$ cat src/rtl/pipe_stage_ctrl_if.sv
// rtl/pipe_stage_ctrl_if.sv - instruction record type and pipeline control bus
//
// pipe_stage_pkg
//   opcode_t : instruction class; FLUSH (all zeros) marks a bubble
//   instr_t  : stage register record {opcode, reg_write, mem_write,
//              mem_read2, rd_used, ir, pc}; all zeros is a bubble
//
// pipe_stage_ctrl_if
//   inputs to the sequencer : pc_next, if_ir, dec_instr, ex_instr_out,
//                             mem_instr_out, LW_STALL, IF_FLUSH, DEC_FLUSH,
//                             EX_FLUSH, MEM_BUSY
//   outputs of the sequencer: pc, if_dec_ir, if_dec_pc, if_dec_valid,
//                             dec_ex, ex_mem, mem_wb, stall_cnt, flush_cnt,
//                             instret_cnt
//   modport master : core/hazard side, drives the inputs
//   modport slave  : pipe_stage_ctrl

package pipe_stage_pkg;

    typedef enum logic [3:0] {
        FLUSH  = 4'd0,
        OP     = 4'd1,
        OP_IMM = 4'd2,
        LOAD   = 4'd3,
        STORE  = 4'd4,
        BRANCH = 4'd5,
        JAL    = 4'd6,
        JALR   = 4'd7,
        LUI    = 4'd8,
        AUIPC  = 4'd9,
        SYSTEM = 4'd10
    } opcode_t;

    typedef struct packed {
        opcode_t     opcode;
        logic        reg_write;
        logic        mem_write;
        logic        mem_read2;
        logic        rd_used;
        logic [31:0] ir;
        logic [31:0] pc;
    } instr_t;

    localparam instr_t BUBBLE = '0;

endpackage

interface pipe_stage_ctrl_if;
    import pipe_stage_pkg::*;

    logic [31:0] pc_next;
    logic [31:0] if_ir;
    instr_t      dec_instr;
    instr_t      ex_instr_out;
    instr_t      mem_instr_out;
    logic        LW_STALL;
    logic        IF_FLUSH;
    logic        DEC_FLUSH;
    logic        EX_FLUSH;
    logic        MEM_BUSY;

    logic [31:0] pc;
    logic [31:0] if_dec_ir;
    logic [31:0] if_dec_pc;
    logic        if_dec_valid;
    instr_t      dec_ex;
    instr_t      ex_mem;
    instr_t      mem_wb;
    logic [31:0] stall_cnt;
    logic [31:0] flush_cnt;
    logic [31:0] instret_cnt;

    modport master (
        output pc_next, if_ir, dec_instr, ex_instr_out, mem_instr_out,
               LW_STALL, IF_FLUSH, DEC_FLUSH, EX_FLUSH, MEM_BUSY,
        input  pc, if_dec_ir, if_dec_pc, if_dec_valid, dec_ex, ex_mem, mem_wb,
               stall_cnt, flush_cnt, instret_cnt
    );

    modport slave (
        input  pc_next, if_ir, dec_instr, ex_instr_out, mem_instr_out,
               LW_STALL, IF_FLUSH, DEC_FLUSH, EX_FLUSH, MEM_BUSY,
        output pc, if_dec_ir, if_dec_pc, if_dec_valid, dec_ex, ex_mem, mem_wb,
               stall_cnt, flush_cnt, instret_cnt
    );

endinterface

$ cat src/rtl/pipe_stage_ctrl.sv
// rtl/pipe_stage_ctrl.sv - pipeline register bank, stall/flush sequencer and debug counters
//
// Parameters
//   RESET_VEC : PC loaded on reset
// Ports
//   CLK : core clock, all state changes on the rising edge
//   RST : synchronous active-high reset
//   bus : pipe_stage_ctrl_if.slave (PC mux / fetch / decode / hazard inputs,
//         PC, stage registers and event counters out; all outputs registered)

module pipe_stage_ctrl
    import pipe_stage_pkg::*;
#(
    parameter logic [31:0] RESET_VEC = 32'h0000_0000
) (
    input  logic               CLK,
    input  logic               RST,
    pipe_stage_ctrl_if.slave   bus
);

    logic [31:0] pc_q;
    logic [31:0] if_dec_ir_q;
    logic [31:0] if_dec_pc_q;
    logic        if_dec_valid_q;
    instr_t      dec_ex_q;
    instr_t      ex_mem_q;
    instr_t      mem_wb_q;
    logic [31:0] stall_q;
    logic [31:0] flush_q;
    logic [31:0] instret_q;

    // Effective requests after priority resolution. MEM_BUSY masks
    // everything; DEC_FLUSH cancels a simultaneous load-use stall because
    // the stalled instruction is on the squashed path.
    logic take_dec_flush;
    logic take_stall;
    logic take_if_flush;
    logic take_ex_flush;
    logic take_any_flush;
    logic bubble_dec_ex;
    logic retiring;

    always_comb begin
        take_dec_flush = 1'b0;
        take_stall     = 1'b0;
        take_if_flush  = 1'b0;
        take_ex_flush  = 1'b0;
        if (!bus.MEM_BUSY) begin
            take_dec_flush = bus.DEC_FLUSH;
            take_stall     = bus.LW_STALL && !bus.DEC_FLUSH;
            take_if_flush  = bus.IF_FLUSH;
            take_ex_flush  = bus.EX_FLUSH;
        end
        take_any_flush = take_dec_flush || take_if_flush || take_ex_flush;
        bubble_dec_ex  = take_dec_flush || take_stall || take_ex_flush;
        // The instruction sitting in MEM/WB completes as this edge moves it out.
        retiring       = (mem_wb_q.opcode != FLUSH);
    end

    always_ff @(posedge CLK) begin
        if (RST) begin
            pc_q           <= RESET_VEC;
            if_dec_ir_q    <= '0;
            if_dec_pc_q    <= '0;
            if_dec_valid_q <= 1'b0;
            dec_ex_q       <= BUBBLE;
            ex_mem_q       <= BUBBLE;
            mem_wb_q       <= BUBBLE;
            stall_q        <= '0;
            flush_q        <= '0;
            instret_q      <= '0;
        end else if (!bus.MEM_BUSY) begin
            // A load-use stall holds fetch so the same instruction is re-presented.
            if (!take_stall) begin
                pc_q <= bus.pc_next;
            end

            if (take_dec_flush || take_if_flush) begin
                if_dec_ir_q    <= '0;
                if_dec_pc_q    <= '0;
                if_dec_valid_q <= 1'b0;
            end else if (!take_stall) begin
                if_dec_ir_q    <= bus.if_ir;
                if_dec_pc_q    <= pc_q;
                if_dec_valid_q <= 1'b1;
            end

            dec_ex_q <= bubble_dec_ex ? BUBBLE : bus.dec_instr;
            ex_mem_q <= bus.ex_instr_out;
            mem_wb_q <= bus.mem_instr_out;

            if (take_stall) begin
                stall_q <= stall_q + 32'd1;
            end
            if (take_any_flush) begin
                flush_q <= flush_q + 32'd1;
            end
            if (retiring) begin
                instret_q <= instret_q + 32'd1;
            end
        end
    end

    assign bus.pc           = pc_q;
    assign bus.if_dec_ir    = if_dec_ir_q;
    assign bus.if_dec_pc    = if_dec_pc_q;
    assign bus.if_dec_valid = if_dec_valid_q;
    assign bus.dec_ex       = dec_ex_q;
    assign bus.ex_mem       = ex_mem_q;
    assign bus.mem_wb       = mem_wb_q;
    assign bus.stall_cnt    = stall_q;
    assign bus.flush_cnt    = flush_q;
    assign bus.instret_cnt  = instret_q;

endmodule

$ cat src/flat_wrapper.sv
// flat-port wrapper written by rule: the top's interface ports become plain ports
module pipe_stage_ctrl_flat import pipe_stage_pkg::*;
#(
    parameter logic [31:0] RESET_VEC = 32'h0000_0000
)
  (CLK, RST, bus_pc_next, bus_if_ir, bus_dec_instr, bus_ex_instr_out, bus_mem_instr_out, bus_LW_STALL, bus_IF_FLUSH, bus_DEC_FLUSH, bus_EX_FLUSH, bus_MEM_BUSY, bus_pc, bus_if_dec_ir, bus_if_dec_pc, bus_if_dec_valid, bus_dec_ex, bus_ex_mem, bus_mem_wb, bus_stall_cnt, bus_flush_cnt, bus_instret_cnt);
  pipe_stage_ctrl_if bus_i ();
  input  logic CLK;
  input  logic RST;
  input wire logic [$bits(bus_i.pc_next)-1:0] bus_pc_next;
  input wire logic [$bits(bus_i.if_ir)-1:0] bus_if_ir;
  input wire logic [$bits(bus_i.dec_instr)-1:0] bus_dec_instr;
  input wire logic [$bits(bus_i.ex_instr_out)-1:0] bus_ex_instr_out;
  input wire logic [$bits(bus_i.mem_instr_out)-1:0] bus_mem_instr_out;
  input wire logic [$bits(bus_i.LW_STALL)-1:0] bus_LW_STALL;
  input wire logic [$bits(bus_i.IF_FLUSH)-1:0] bus_IF_FLUSH;
  input wire logic [$bits(bus_i.DEC_FLUSH)-1:0] bus_DEC_FLUSH;
  input wire logic [$bits(bus_i.EX_FLUSH)-1:0] bus_EX_FLUSH;
  input wire logic [$bits(bus_i.MEM_BUSY)-1:0] bus_MEM_BUSY;
  output wire logic [$bits(bus_i.pc)-1:0] bus_pc;
  output wire logic [$bits(bus_i.if_dec_ir)-1:0] bus_if_dec_ir;
  output wire logic [$bits(bus_i.if_dec_pc)-1:0] bus_if_dec_pc;
  output wire logic [$bits(bus_i.if_dec_valid)-1:0] bus_if_dec_valid;
  output wire logic [$bits(bus_i.dec_ex)-1:0] bus_dec_ex;
  output wire logic [$bits(bus_i.ex_mem)-1:0] bus_ex_mem;
  output wire logic [$bits(bus_i.mem_wb)-1:0] bus_mem_wb;
  output wire logic [$bits(bus_i.stall_cnt)-1:0] bus_stall_cnt;
  output wire logic [$bits(bus_i.flush_cnt)-1:0] bus_flush_cnt;
  output wire logic [$bits(bus_i.instret_cnt)-1:0] bus_instret_cnt;
  assign bus_i.pc_next = bus_pc_next;
  assign bus_i.if_ir = bus_if_ir;
  assign bus_i.dec_instr = bus_dec_instr;
  assign bus_i.ex_instr_out = bus_ex_instr_out;
  assign bus_i.mem_instr_out = bus_mem_instr_out;
  assign bus_i.LW_STALL = bus_LW_STALL;
  assign bus_i.IF_FLUSH = bus_IF_FLUSH;
  assign bus_i.DEC_FLUSH = bus_DEC_FLUSH;
  assign bus_i.EX_FLUSH = bus_EX_FLUSH;
  assign bus_i.MEM_BUSY = bus_MEM_BUSY;
  assign bus_pc = bus_i.pc;
  assign bus_if_dec_ir = bus_i.if_dec_ir;
  assign bus_if_dec_pc = bus_i.if_dec_pc;
  assign bus_if_dec_valid = bus_i.if_dec_valid;
  assign bus_dec_ex = bus_i.dec_ex;
  assign bus_ex_mem = bus_i.ex_mem;
  assign bus_mem_wb = bus_i.mem_wb;
  assign bus_stall_cnt = bus_i.stall_cnt;
  assign bus_flush_cnt = bus_i.flush_cnt;
  assign bus_instret_cnt = bus_i.instret_cnt;
  pipe_stage_ctrl #(.RESET_VEC(RESET_VEC)) u_core (.CLK(CLK), .RST(RST), .bus(bus_i));
endmodule
$ cat config.mk
export PLATFORM = ihp-sg13g2
export DESIGN_NAME = pipe_stage_ctrl_flat
export DESIGN_NICKNAME = d
export VERILOG_FILES = /design/src/rtl/pipe_stage_ctrl_if.sv /design/src/rtl/pipe_stage_ctrl.sv /design/src/flat_wrapper.sv
export SDC_FILE = /design/constraint.sdc
export NUM_CORES = 1
export LEC_CHECK = 0
export BUFFER_PORTS_ARGS = -buffer_cell sg13g2_buf_2
export CAP_MARGIN = 10
export CELL_PAD_IN_SITES_DETAIL_PLACEMENT = 0
export CELL_PAD_IN_SITES_GLOBAL_PLACEMENT = 1
export CORE_ASPECT_RATIO = 2
export CORE_MARGIN = 18
export CORE_UTILIZATION = 40
export CTS_CLUSTER_DIAMETER = 100
export CTS_CLUSTER_SIZE = 4
export DETAILED_ROUTE_END_ITERATION = 8
export PLACE_DENSITY = 0.84
export SYNTH_ARGS = -nofsm -noshare
export SYNTH_HDL_FRONTEND = slang
export SYNTH_SLANG_ARGS = --single-unit
$ cat constraint.sdc
create_clock -name CLK -period 1.8 [get_ports CLK]
set_clock_uncertainty 0.1 [all_clocks]
set_input_delay 0.36 -clock CLK [delete_from_list [all_inputs] [get_ports CLK]]
set_output_delay 0.36 -clock CLK [all_outputs]
set_load 0.01 [all_outputs]
* Word-level counts from Yosys, hierarchy flattened *
Cells that the tools add are included.
Widths: inputs -> output; s select.

operators by class
  equal/unequal tests = 1
  $add $sub $neg = 3
  bitwise gates (word level) = 2
  reduce and logical (&&, ||, !) cells = 12
  multiplexer cells = 11

operators by type and width
  kind                   number
  $mux 32                4
  $add 32x1->32 const B  3
  $mux 72                1
  $reduce_and 2->1       5
  $mux 1                 6
  $logic_or 1x1->1       4
  $reduce_bool 4->1      1
  $ne 2x2->1 const B     1
  $not 1->1              2
  $logic_and 1x1->1      1
  $logic_not 1->1        1

storage, ports and cells
  register bits after elaboration = 409
  input port bits = 287
  output and inout port bits = 409
  word-level logic and storage cells = 57

* Logic depth before layout (Yosys ltp) *
Gate-level depths: netlist of run 1.

  word-level depth = 6
  mapped depth = 9
  depth with buffers taken out = 5

* Worst setup path after synthesis of run 1 *
OpenSTA, ideal clock, no wires.

  path kind = input to register
  start point = input port bus_MEM_BUSY
  end point = register u_core.instret_q[25] (netlist: u_core.bus.instret_cnt[25])
  buffers on the path = 2
  stages on the path = 7
  required time = 1.574 ns
  path slack = 0.305 ns
  arrival time = 1.269 ns
  cells stage by stage = buf_8 -> nand3b_1 -> nor4_2 -> and4_1 -> buf_2 -> nand4_1 -> a21oi_1

on the way
  cells in the longest elaborated chain, start to end = 2

ends and longest elaborated chain
  element                     line                   text
  start, declared             flat_wrapper.sv:19     input wire logic [$bits(bus_i.MEM_BUSY)-1:0] bus_MEM_BUSY;
  $not 1->1 (no line)         --
  $reduce_and 2->1 (no line)  --
  end signal, assigned        pipe_stage_ctrl.sv:99  instret_q <= instret_q + 32'd1;
  end, declared               pipe_stage_ctrl.sv:30  logic [31:0] instret_q;

No other way between the ends.
A chain may end at the register's enable or synchronous reset.

* Worst setup path in the final report of run 1 *
  start point = register u_core.stall_q[5] (netlist: u_core.bus.stall_cnt[5])
  end point = register u_core.stall_q[31] (netlist: u_core.bus.stall_cnt[31])

on the way
  cells in the longest elaborated chain, start to end = 1

ends and longest elaborated chain
  element                 line                   text
  start, declared         pipe_stage_ctrl.sv:28  logic [31:0] stall_q;
  start signal, assigned  pipe_stage_ctrl.sv:93  stall_q <= stall_q + 32'd1;
  $add 32x1->32           pipe_stage_ctrl.sv:93

No other way between the ends.

==> results.md, run 1 <==
* Hold Vio Cnt, Final at 0
* Area after DPL at 0.0424 mm^2
* Cell mode on critical path: nand4_1
* Synth unique cells at 33
* Die area at about 0.10 mm^2
* Arrival time at the worst endpoint at between 1.5 and 2 ns
* Leakage at 2380 nW
* Flop and latch count out of synthesis at between 400 and 500
* Setup Crit Path Kind: reg -> reg
* Max-slew violations at 0
* Max Freq at slightly above 0.6 GHz
* Vias in the first global route at 17100
* # port buffers at ~700
* Gate power share at around 4.4%
* Fin crit share at approximately nine tenths
* DR vias at between 15000 and 20000
* Synthesized area per cell at around 18 um^2
* CP max stage delay at ~0.30 ns
* Grt ovf at 0
* Status: finished, violations left
* Hold crit path type: in -> reg
* WL/cell at between 20 and 30 um
* Routed Antenna Nets at 0
* Max-cap viol count at 0
* Die X at 238 um
* RSZ-0062 raised after global routing: false
* Critical Path Fanout Max at 7
* Post-route cell area at 0.0482 mm^2
* Max VDD drop at approximately 27 mV
* 1st-iter DRT viols at slightly below 1000
* Placer Congestion at 0.641
* Slowest CP cell: nand4_1
* Cts hold-fix bufs at 0
* Least-Margin Pin Slew at just under 0.4 ns
* Post-DP HPWL at 74.8 mm
* Worst Setup Slack, final at around 0.14 ns
* Failing checks: fanout limit
* DRC viols at 0
* # setup viols final at 0
* Nets@finish at around 3400
* DP Worst Slack at -0.0143 ns
* Mapped Area at between 0.03 and 0.04 mm^2
* Longest Clk Path Bufs at 3
* Critical-path cell list: nand4_1 > nor4_2 > nand4_1 > buf_1 > nor2_2 > mux2_1
* Tapcells at 0
* P per Cell Area at between 500 and 600 mW/mm^2
* CTS tree: done
* Area Growth Syn to Fin at 48.3%
* Rows at around 110
* Seq pwr share at about 46%
* Sw Ratio at about 16%
* Starting Density at 40.4%
* Setup bufs post-CTS at 0
* # resized after CTS at 0
* Initial antenna violation count at 0
* Clock Power Share at between 50 and 60%
* Drt first pass iters at 5
* Share of cells above drive strength 1 at 27.8%
* Crit. End Element: flop
* Sequential area share after synthesis at around three fifths
* Top FF cell, synth: dfrbpq_1
* Skew-Pair Late Insertion Delay at approximately 0.34 ns
* # IOs at around 700
* Max-fanout violation count at 1
* Root Buffer: buf_16
* Post-Syn Instances at around 1800
* First-pass GRT wire length at between 100 and 150 mm
* WHS at 0.103 ns
* WP data required at roughly 1.9 ns
* Clock Sinks at 409
* Synth Warn # at 1
* Total core area at 0.0806 mm^2
* Global Route Usage Sum at between 10 and 15%
* Fin crit period at around 1.7 ns
* CP startpoint kind: flop
* Net Switching at approximately 4.6 mW
* Die Y at ~440 um
* CTS Buf Count at between 100 and 150
* Internal power at approximately 24 mW
* Clock transition at path regs at about 0.02 ns
* Largest net degree at the start of global routing at 17
* Worst slew margin at 84.2%
* Diode count at 0
* Htree depth at 4
* Number of vias per cell at between 5 and 6
* Final WL at just over 90 mm
## final timing paths
check,startpoint,end,slack (ns),cells after the start
hold / removal,bus_pc_next[27],u_core.bus.pc[27]$_SDFFE_PP0P_,0.10,3
setup reg to reg,u_core.bus.stall_cnt[5]$_SDFFE_PP0P_,u_core.bus.stall_cnt[31]$_SDFFE_PP0P_,0.14,6
setup / recovery,u_core.bus.stall_cnt[5]$_SDFFE_PP0P_,u_core.bus.stall_cnt[31]$_SDFFE_PP0P_,0.14,6
hold reg to reg,u_core.bus.ex_mem[3]$_SDFFE_PP0N_,u_core.bus.ex_mem[3]$_SDFFE_PP0N_,0.20,2
## layout make-up
type | count | area (um^2)
repair buffers | 904 | 8000
clock inverters | 2 | 12.7
clock buffers | 129 | 5850
multi-input cells | 1267 | 11300
fillers | 4193 | 32300
inverters | 20 | 109
tie cells | 409 | 2970
flip-flops and latches | 409 | 20000
## cell usage after synthesis (15+ instances only)
library cell	number	share of area [%]
xor2_1	34	1.5
or3_1	16	0.62
o21ai_1	22	0.61
nand3_1	28	0.78
inv_1	20	0.33
buf_1	124	2.8
and2_1	86	2.4
xnor2_1	33	1.5
a22oi_1	64	2.1
buf_2	15	0.42
dfrbpq_1	409	62
a21oi_1	273	7.6
nand2_1	386	8.6
nor2_1	219	4.9
nand4_1	33	1.1
## flip-flops by register name, indices dropped and copies added (netlist names)
| name | cells |
|---|---|
| u_core.bus.if_dec_pc | 32 |
| u_core.bus.instret_cnt | 32 |
| u_core.bus.stall_cnt | 32 |
| u_core.bus.flush_cnt | 32 |
| u_core.bus.if_dec_valid | 1 |
| u_core.bus.if_dec_ir | 32 |
| u_core.bus.dec_ex | 72 |
| u_core.bus.ex_mem | 72 |
| u_core.bus.mem_wb | 72 |
| u_core.bus.pc | 32 |
## per-stage QoR
step           TNS, ns  utilization [%]  total power, mW  cells
2_1_floorplan        0                -             13.4   2248
3_3_place_gp         0             52.6             14.0   3008
3_5_place_dp   -0.0547             52.6             14.1   3009
4_1_cts              0             59.9             28.2   3140
5_1_grt              0             59.9             28.8   3140
6_report             0             59.9             28.1   3140
## routing by layer
metal	up-vias	share of wire [%]	wire (um)	GRT usage [%]
Metal2	7534	52	47100	27.4
Metal3	337	46	41800	18.1
Metal5	-	0.011	10	0
Metal4	2	2.4	2150	0.156
Metal1	8672	-	-	-
## kinds of logic after synthesis
logic type / share of synthesized area, %
simple gates: 21.1
flops: 61.6
compound gates: 10.5
buf+inv: 3.75
xor+xnor: 2.99
mux: 0.0558
other cells: 0.0223
## power groups by stage
stage | Combinational [mW] | Sequential (mW) | Clock (mW)
2_1_floorplan | 0.471 | 12.9 | 0
3_3_place_gp | 1.18 | 12.9 | 0
3_5_place_dp | 1.20 | 12.9 | 0
4_1_cts | 1.21 | 12.8 | 14.2
5_1_grt | 1.35 | 12.8 | 14.6
6_report | 1.23 | 12.8 | 14.1
## placed cells by master (no fill, tap or decap), drive strengths merged, types with 6 or more instances in the layout
cell type and n:
a21oi 273, a22oi 64, and2 86, and3 8, and4 10, buf 1033
dfrbpq 409, inv 22, nand2 387, nand3 28, nand3b 7, nand4 33
nor2 220, nor2b 6, nor3 12, nor4 17, o21ai 22, or3 16
tiehi 409, xnor2 33, xor2 34
## critical path: cells and delay by family (launching register included)
family | cells | cell delay [ns]
simple gates | 4 | 0.84
flops | 1 | 0.25
buf+inv | 1 | 0.17
mux | 1 | 0.16
(Power assumes the default switching activity.)
==> inputs of run 2 (changes only) <==
--- a/config.mk
+++ b/config.mk
@@ -5,17 +5,17 @@
 export SDC_FILE = /design/constraint.sdc
 export NUM_CORES = 1
 export LEC_CHECK = 0
+export ABC_AREA = 1
 export BUFFER_PORTS_ARGS = -buffer_cell sg13g2_buf_2
 export CAP_MARGIN = 10
 export CELL_PAD_IN_SITES_DETAIL_PLACEMENT = 0
 export CELL_PAD_IN_SITES_GLOBAL_PLACEMENT = 1
 export CORE_ASPECT_RATIO = 2
 export CORE_MARGIN = 18
-export CORE_UTILIZATION = 40
+export CORE_UTILIZATION = 39
 export CTS_CLUSTER_DIAMETER = 100
-export CTS_CLUSTER_SIZE = 4
 export DETAILED_ROUTE_END_ITERATION = 8
-export PLACE_DENSITY = 0.84
+export PLACE_DENSITY = 0.83
 export SYNTH_ARGS = -nofsm -noshare
 export SYNTH_HDL_FRONTEND = slang
 export SYNTH_SLANG_ARGS = --single-unit
==> run 2 against run 1 <==
- the flow finishes with violations (setup timing)
- fmax fell by 16%
- first-iteration DRC count rose by 6.1%
- synthesized cell count grew 0.22%
- worst setup slack lost 0.31 ns
- combinational power rose by 19%
- worst hold slack gained 0.054 ns
- final cell count grew 2.6%
- critical path depth grew 17
==> results.md, run 2 <==
* First-pass GRT wire length at roughly 130 mm
* Hold crit path type: in -> reg
* Crit path launch: u_core.bus.mem_wb[70]$_SDFFE_PP0N_
* Commonest cells in the netlist: dfrbpq_1 (409), a21oi_1 (266), inv_1 (250), nand2_1 (202), o21ai_1 (184)
* Total core area at around 0.080 mm^2
* RSZ-0062 raised after global routing: true
* Flop and latch count out of synthesis at about 410
* Post-synthesis compound-gate area fraction at ~15%
* Critical Path Fanout Max at 3
* 1st-iter DRT viols at between 1000 and 1500
* Routed Antenna Nets at 0
* RR Endpoint: u_core.bus.mem_wb[70]$_SDFFE_PP0N_
* Die Y at 438 um
* Diode count at 0
* Starting Density at 39.2%
* Crit. End Element: flop
* Max-fanout violation count at 0
* Mapped Area at ~0.031 mm^2
* Die area at just over 0.1 mm^2
* Main combinational cell family by area after synthesis: compound AO/OA/AOI/OAI gates
* Top FF cell, synth: dfrbpq_1
* Max Freq at 0.508 GHz
* Die X at ~240 um
* Synth Warn # at 1
* Synthesized area per cell at 17.1 um^2
* Clock transition at path regs at 0.03 ns
* Max-cap viol count at 0
* Least-Margin Pin Slew at 0.412 ns
* Fin crit period at a little under 2 ns
* Root Buffer: buf_16
* Largest net degree at the start of global routing at 9
* Tapcells at 0
* Post-synthesis mux area share at 0%
* Top post-synthesis cells by area: dfrbpq_1 (64%), a21oi_1 (7.7%), o21ai_1 (5.3%)
* Drt first pass iters at 5
* Placer Congestion at 0.651
* Arrival time at the worst endpoint at roughly 2.0 ns
* DRC viols at 0
* Post-DP HPWL at between 70 and 80 mm
* R2r setup slk at -0.17 ns
* Max VDD drop at about 16 mV
* Post-synthesis xor/xnor area fraction at 0%
* Critical Path Sink: u_core.bus.mem_wb[70]$_SDFFE_PP0N_
* Initial antenna violation count at 0
* Sequential area share after synthesis at 63.6%
* Vias in the first global route at approximately 17000
* Worst Setup Slack, final at -0.169 ns
* CTS tree: done
* Nets@finish at ~3500
* Simple-Gate Fraction of Synth Area at between 10 and 15%
* WL/cell at 28.3 um
* Layout Utilization at around 57%
* Max-slew violations at 0
* WHS at ~0.16 ns
* Number of vias per cell at 5.18
* Reg-to-Reg Start: u_core.bus.mem_wb[70]$_SDFFE_PP0N_
* Share of cells above drive strength 1 at a little over a quarter
* Worst slew margin at 83.6%
* Area Growth Syn to Fin at 45.0%
* WP data required at 1.86 ns
* Htree depth at 3
* Skew-Pair Late Insertion Delay at between 0.2 and 0.3 ns
* DR vias at approximately 17000
* FF-to-FF path depth at 23
* # port buffers at 695
* Rows at around 110
* Top-area cell type share of the netlist area at 63.6%
* Post-Syn Instances at roughly 1800
* Grt ovf at 0
* Hold Vio Cnt, Final at 0
* CTS Buf Count at 61
* Final WL at between 90 and 100 mm
* Setup Crit Path Kind: reg -> reg
* Longest Clk Path Bufs at 3
* Leakage at ~2400 nW
* Dominant cell type by area after synthesis: dfrbpq_1
* Most common cell in the netlist: dfrbpq_1
* Setup TNS at -0.197 ns
* P per Cell Area at ~500 mW/mm^2
* Commonest non-fill, non-tap cell in the layout: buf_2
* Clock Sinks at about 410
* Global Route Usage Sum at 10.9%
* # IOs at just under 700
* # setup viols final at 2
* Status: finished, violations left
* CP startpoint kind: flop
* Fin crit share at 109%
* Most frequent cells in the layout: buf_2 (725), tiehi (409), dfrbpq_1 (395)
* Synth unique cells at 23
* Failing checks: setup timing
[run 2: how the worst min path moves through the flow]
stage / start / depth (start not counted) / to / slack [ns]
6_report: bus_dec_instr[3] / 3 / u_core.bus.dec_ex[3]$_SDFFE_PP0N_ / 0.16
5_1_grt: bus_dec_instr[4] / 3 / u_core.bus.dec_ex[4]$_SDFFE_PP0N_ / 0.09
4_1_cts: bus_ex_instr_out[4] / 3 / u_core.bus.ex_mem[4]$_SDFFE_PP0N_ / 0.1
3_5_place_dp: u_core.bus.mem_wb[32]$_SDFFE_PP0N_ / 2 / u_core.bus.mem_wb[32]$_SDFFE_PP0N_ / 0.18
3_3_place_gp: u_core.bus.mem_wb[37]$_SDFFE_PP0N_ / 2 / u_core.bus.mem_wb[37]$_SDFFE_PP0N_ / 0.18
2_1_floorplan: u_core.bus.flush_cnt[31]$_SDFFE_PP0P_ / 1 / u_core.bus.flush_cnt[31]$_SDFFE_PP0P_ / 0.19
[run 2: layer usage]
layer	GRT usage [%]	wire length, um
Metal3	16.7	39700
Metal2	27.6	49200
Metal4	0.303	2400
Metal5	0	23
[run 2: cells by family (layout without fill, tap and decap cells)]
| kind of cell | Yosys count | count (layout) |
|---|---|---|
| AO/OA/AOI/OAI | 514 | 514 |
| other | 1 | 409 |
| flip-flops | 409 | 409 |
| AND/OR/NAND/NOR | 551 | 551 |
| buffers and inverters | 369 | 1339 |
[run 2: timing repair]
action                                  CTS  global route
endpoints found under the setup margin    5            26
hold buffers                              0             0
pin swaps                                 3            27
gates resized for setup                   1            49
setup buffers                             1            61
[run 2: layout make-up]
class	count	area, um^2
clock buffers	66	2990
repair buffers	1021	8860
inverters	251	1370
tie cells	409	2970
flip-flops and latches	409	20100
fillers	4387	34700
clock inverters	1	5.44
multi-input cells	1065	9400
[run 2: power by group]
| group | switching, mW | internal [mW] | total [mW] |
|---|---|---|---|
| logic | 0.867 | 0.595 | 1.46 |
| registers | 0.142 | 12.8 | 12.9 |
| clock network | 2.75 | 5.33 | 8.07 |
[run 2: critical path, cell delays in order, from the launching register on]
cell,delay [ns]
dfrbpq_2,0.19
buf_1,0.07
buf_1,0.06
buf_1,0.07
buf_1,0.07
buf_1,0.07
buf_1,0.06
buf_1,0.06
buf_1,0.07
buf_1,0.08
buf_1,0.08
buf_1,0.07
buf_1,0.07
buf_1,0.06
buf_1,0.06
buf_1,0.07
buf_1,0.06
buf_1,0.07
buf_1,0.07
buf_1,0.08
buf_1,0.08
buf_1,0.09
inv_2,0.03
a21oi_2,0.06
[run 2: through the flow]
step | cells | total power, mW | instance area (um^2) | setup WS [ns]
finish | 3222 | 22.4 | 45700 | -0.169
detailed placement | 3093 | 14.4 | 42000 | -0.174
floorplan | 2252 | 13.6 | 34500 | -0.268
global route | 3222 | 23.0 | 45700 | -0.286
global placement | 3092 | 14.4 | 42000 | -0.128
CTS | 3161 | 22.5 | 45000 | 0.00447
==> inputs of run 3 (changes only) <==
--- a/config.mk
+++ b/config.mk
@@ -16,6 +16,7 @@
 export CTS_CLUSTER_DIAMETER = 100
 export DETAILED_ROUTE_END_ITERATION = 8
 export PLACE_DENSITY = 0.83
+export REMOVE_ABC_BUFFERS = 1
 export SYNTH_ARGS = -nofsm -noshare
 export SYNTH_HDL_FRONTEND = slang
 export SYNTH_SLANG_ARGS = --single-unit
==> run 3 against run 2 <==
- the run now ends clean
- clock power about the same
- worst setup slack gained 0.20 ns
- first-iteration DRC count decreased by 21%
- flip-flop and latch count is the same
- via count decreased by 2.8%
- global-route usage decreased by 0.41 points
- combinational power hardly changed
- sequential power about the same
- non-clock buffer count decreased by 14
- critical path depth shrank 10
- critical path type unchanged
- critical endpoint is now u_core.bus.stall_cnt[29]$_SDFFE_PP0P_
==> results.md, run 3 (synthesis gave the netlist of run 2 again) <==
* Status: finished clean
* Hold Vio Cnt, Final at 0
* CTS tree: done
* # port buffers at a little under 700
* Setup Crit Path Kind: reg -> reg
* # setup viols final at 0
* Fillers at approximately 4400
* Longest Clk Path Bufs at 3
* Largest net degree at the start of global routing at 9
* Reg-to-Reg Start: u_core.bus.stall_cnt[2]$_SDFFE_PP0P_
* Hold crit path type: in -> reg
* Buf+Inv Stages, Crit Path at 1
* Final WL at just under 90 mm
* DR vias at about 16000
* Hold path endpoint: u_core.bus.dec_ex[41]$_SDFFE_PP0N_
* Most frequent cells in the layout: buf_2 (711), tiehi (409), dfrbpq_1 (401)
* Nets@finish at around 3500
* Share of cells above drive strength 1 at approximately 27%
* Global Route Usage Sum at approximately a tenth
* WL/cell at ~27 um
* R2r setup slk at approximately 0.036 ns
* Initial antenna violation count at 0
* Die Y at between 400 and 500 um
* Max-cap viol count at 0
* Routed Antenna Nets at 0
* Leakage at between 2000 and 2500 nW
* RR Endpoint: u_core.bus.stall_cnt[29]$_SDFFE_PP0P_
* Clock transition at path regs at ~0.03 ns
* Max-fanout violation count at 0
* WP data required at approximately 1.9 ns
* Max Freq at approximately 0.57 GHz
* # IOs at between 600 and 700
* Cts hold-fix bufs at 0
* Tapcells at 0
* WHS Path Cells at 3
* Layout Utilization at between 50% and 60%
* Htree depth at 3
* Root Buffer: buf_16
* Total core area at around 0.080 mm^2
* Die X at about 240 um
* Post-DP HPWL at roughly 73 mm
* Max-slew violations at 0
* Number of vias per cell at 5.06
* First-pass GRT wire length at 125 mm
* CP startpoint kind: flop
* Diode count at 0
* Fin crit share at between 90% and 100%
* Slowest CP cell: dfrbpq_2
* Clock Sinks at 409
* DRC viols at 0
* Arrival time at the worst endpoint at between 1.5 and 2 ns
* Family with the most delay on the worst path: simple AND/OR/NAND/NOR gates
* Starting Density at 39.2%
* 1st-iter DRT viols at about 810
* Critical Path Fanout Max at 4
* Rows at 106
* Die area at 0.104 mm^2
* CP max stage delay at 0.19 ns
* P per Cell Area at between 400 and 500 mW/mm^2
* Crit. End Element: flop
* FF-to-FF path depth at 13
* Placer Congestion at 0.608
* Vias in the first global route at 16800
* Area after DPL at 0.0424 mm^2
* Setup TNS at 0 ns
* Drt first pass iters at 4
* RSZ-0062 raised after global routing: true
* Fin crit period at between 1.5 and 2 ns
* CTS Buf Count at 61
* Worst slew margin at approximately 90%
* Least-Margin Pin Slew at between 0.2 and 0.3 ns
* Commonest non-fill, non-tap cell in the layout: buf_2
* Critical-path cell list: nand2_2 > nor2_2 > nand3_1 > nor3_2 > nand4_1 > nor3_2 > nand4_1 > nor3_2 > buf_1 > nand2_2 > nor2b_2 > nor2_2 > nor2_1
* Max VDD drop at about 15 mV
* Cell mode on critical path: nor3_2
* Hold Crit Start: bus_dec_instr[41]
* Grt ovf at 0
* Skew-Pair Late Insertion Delay at 0.29 ns
* Area Growth Syn to Fin at 45.2%
* Post-route cell area at roughly 0.046 mm^2
## run 3: tightest hold or removal path, stage by stage
cell and delay, ns:
buf_2 0.06, nand2_1 0.03, a21oi_1 0.05
## run 3: how the worst max path moves through the flow
stage	slack (ns)	end	cells after the start	startpoint
global placement	-0.27	u_core.bus.flush_cnt[16]$_SDFFE_PP0P_	16	bus_MEM_BUSY
detailed placement	-0.34	u_core.bus.flush_cnt[28]$_SDFFE_PP0P_	14	bus_MEM_BUSY
CTS	-0.03	u_core.bus.flush_cnt[28]$_SDFFE_PP0P_	13	u_core.bus.flush_cnt[7]$_SDFFE_PP0P_
floorplan	-2.72	u_core.bus.dec_ex[0]$_SDFFE_PP0N_	3	RST
finish	0.04	u_core.bus.stall_cnt[29]$_SDFFE_PP0P_	13	u_core.bus.stall_cnt[2]$_SDFFE_PP0P_
global route	-0.10	u_core.bus.instret_cnt[28]$_SDFFE_PP0P_	12	u_core.bus.instret_cnt[1]$_SDFFE_PP0P_
## run 3: where the power goes
part           switching [mW]  total [mW]  internal, mW
Clock                    2.71        8.04          5.32
Sequential              0.145        12.9          12.8
Combinational           0.839        1.45         0.611
## run 3: area by class of cell
class | instances | area (um^2) | area share [%]
Tie cell | 409 | 2970 | 6.49
Timing Repair Buffer | 1007 | 8980 | 19.6
Inverter | 251 | 1370 | 3.00
Sequential cell | 409 | 20100 | 43.8
Multi-Input combinational cell | 1065 | 9370 | 20.5
Clock inverter | 1 | 5.44 | 0.0119
Clock buffer | 66 | 2990 | 6.55
## run 3: repair_timing
item,CTS,global route
gates resized for setup,2,43
endpoints found under the setup margin,8,27
setup buffers,2,17
pin swaps,2,19
## run 3: metal layers
| metal | part of all wire, % | track usage (%) | up-vias | routed length, um |
|---|---|---|---|---|
| Metal5 | 0 | 0 | - | 0 |
| Metal4 | 2.1 | 0.266 | 0 | 1850 |
| Metal3 | 46 | 17.1 | 267 | 40000 |
| Metal2 | 52 | 25.3 | 7249 | 44800 |
| Metal1 | - | - | 8708 | - |
## run 3: per-stage QoR
stage          power, mW  hold slack (ns)  worst slack, ns  instances
5_1_grt             23.0           0.0811           -0.105       3208
2_1_floorplan       13.5            0.195            -2.72       2134
6_report            22.4            0.152           0.0359       3208
3_3_place_gp        14.4            0.175           -0.267       3122
4_1_cts             22.5           0.0838          -0.0347       3191
3_5_place_dp        14.4            0.181           -0.338       3122
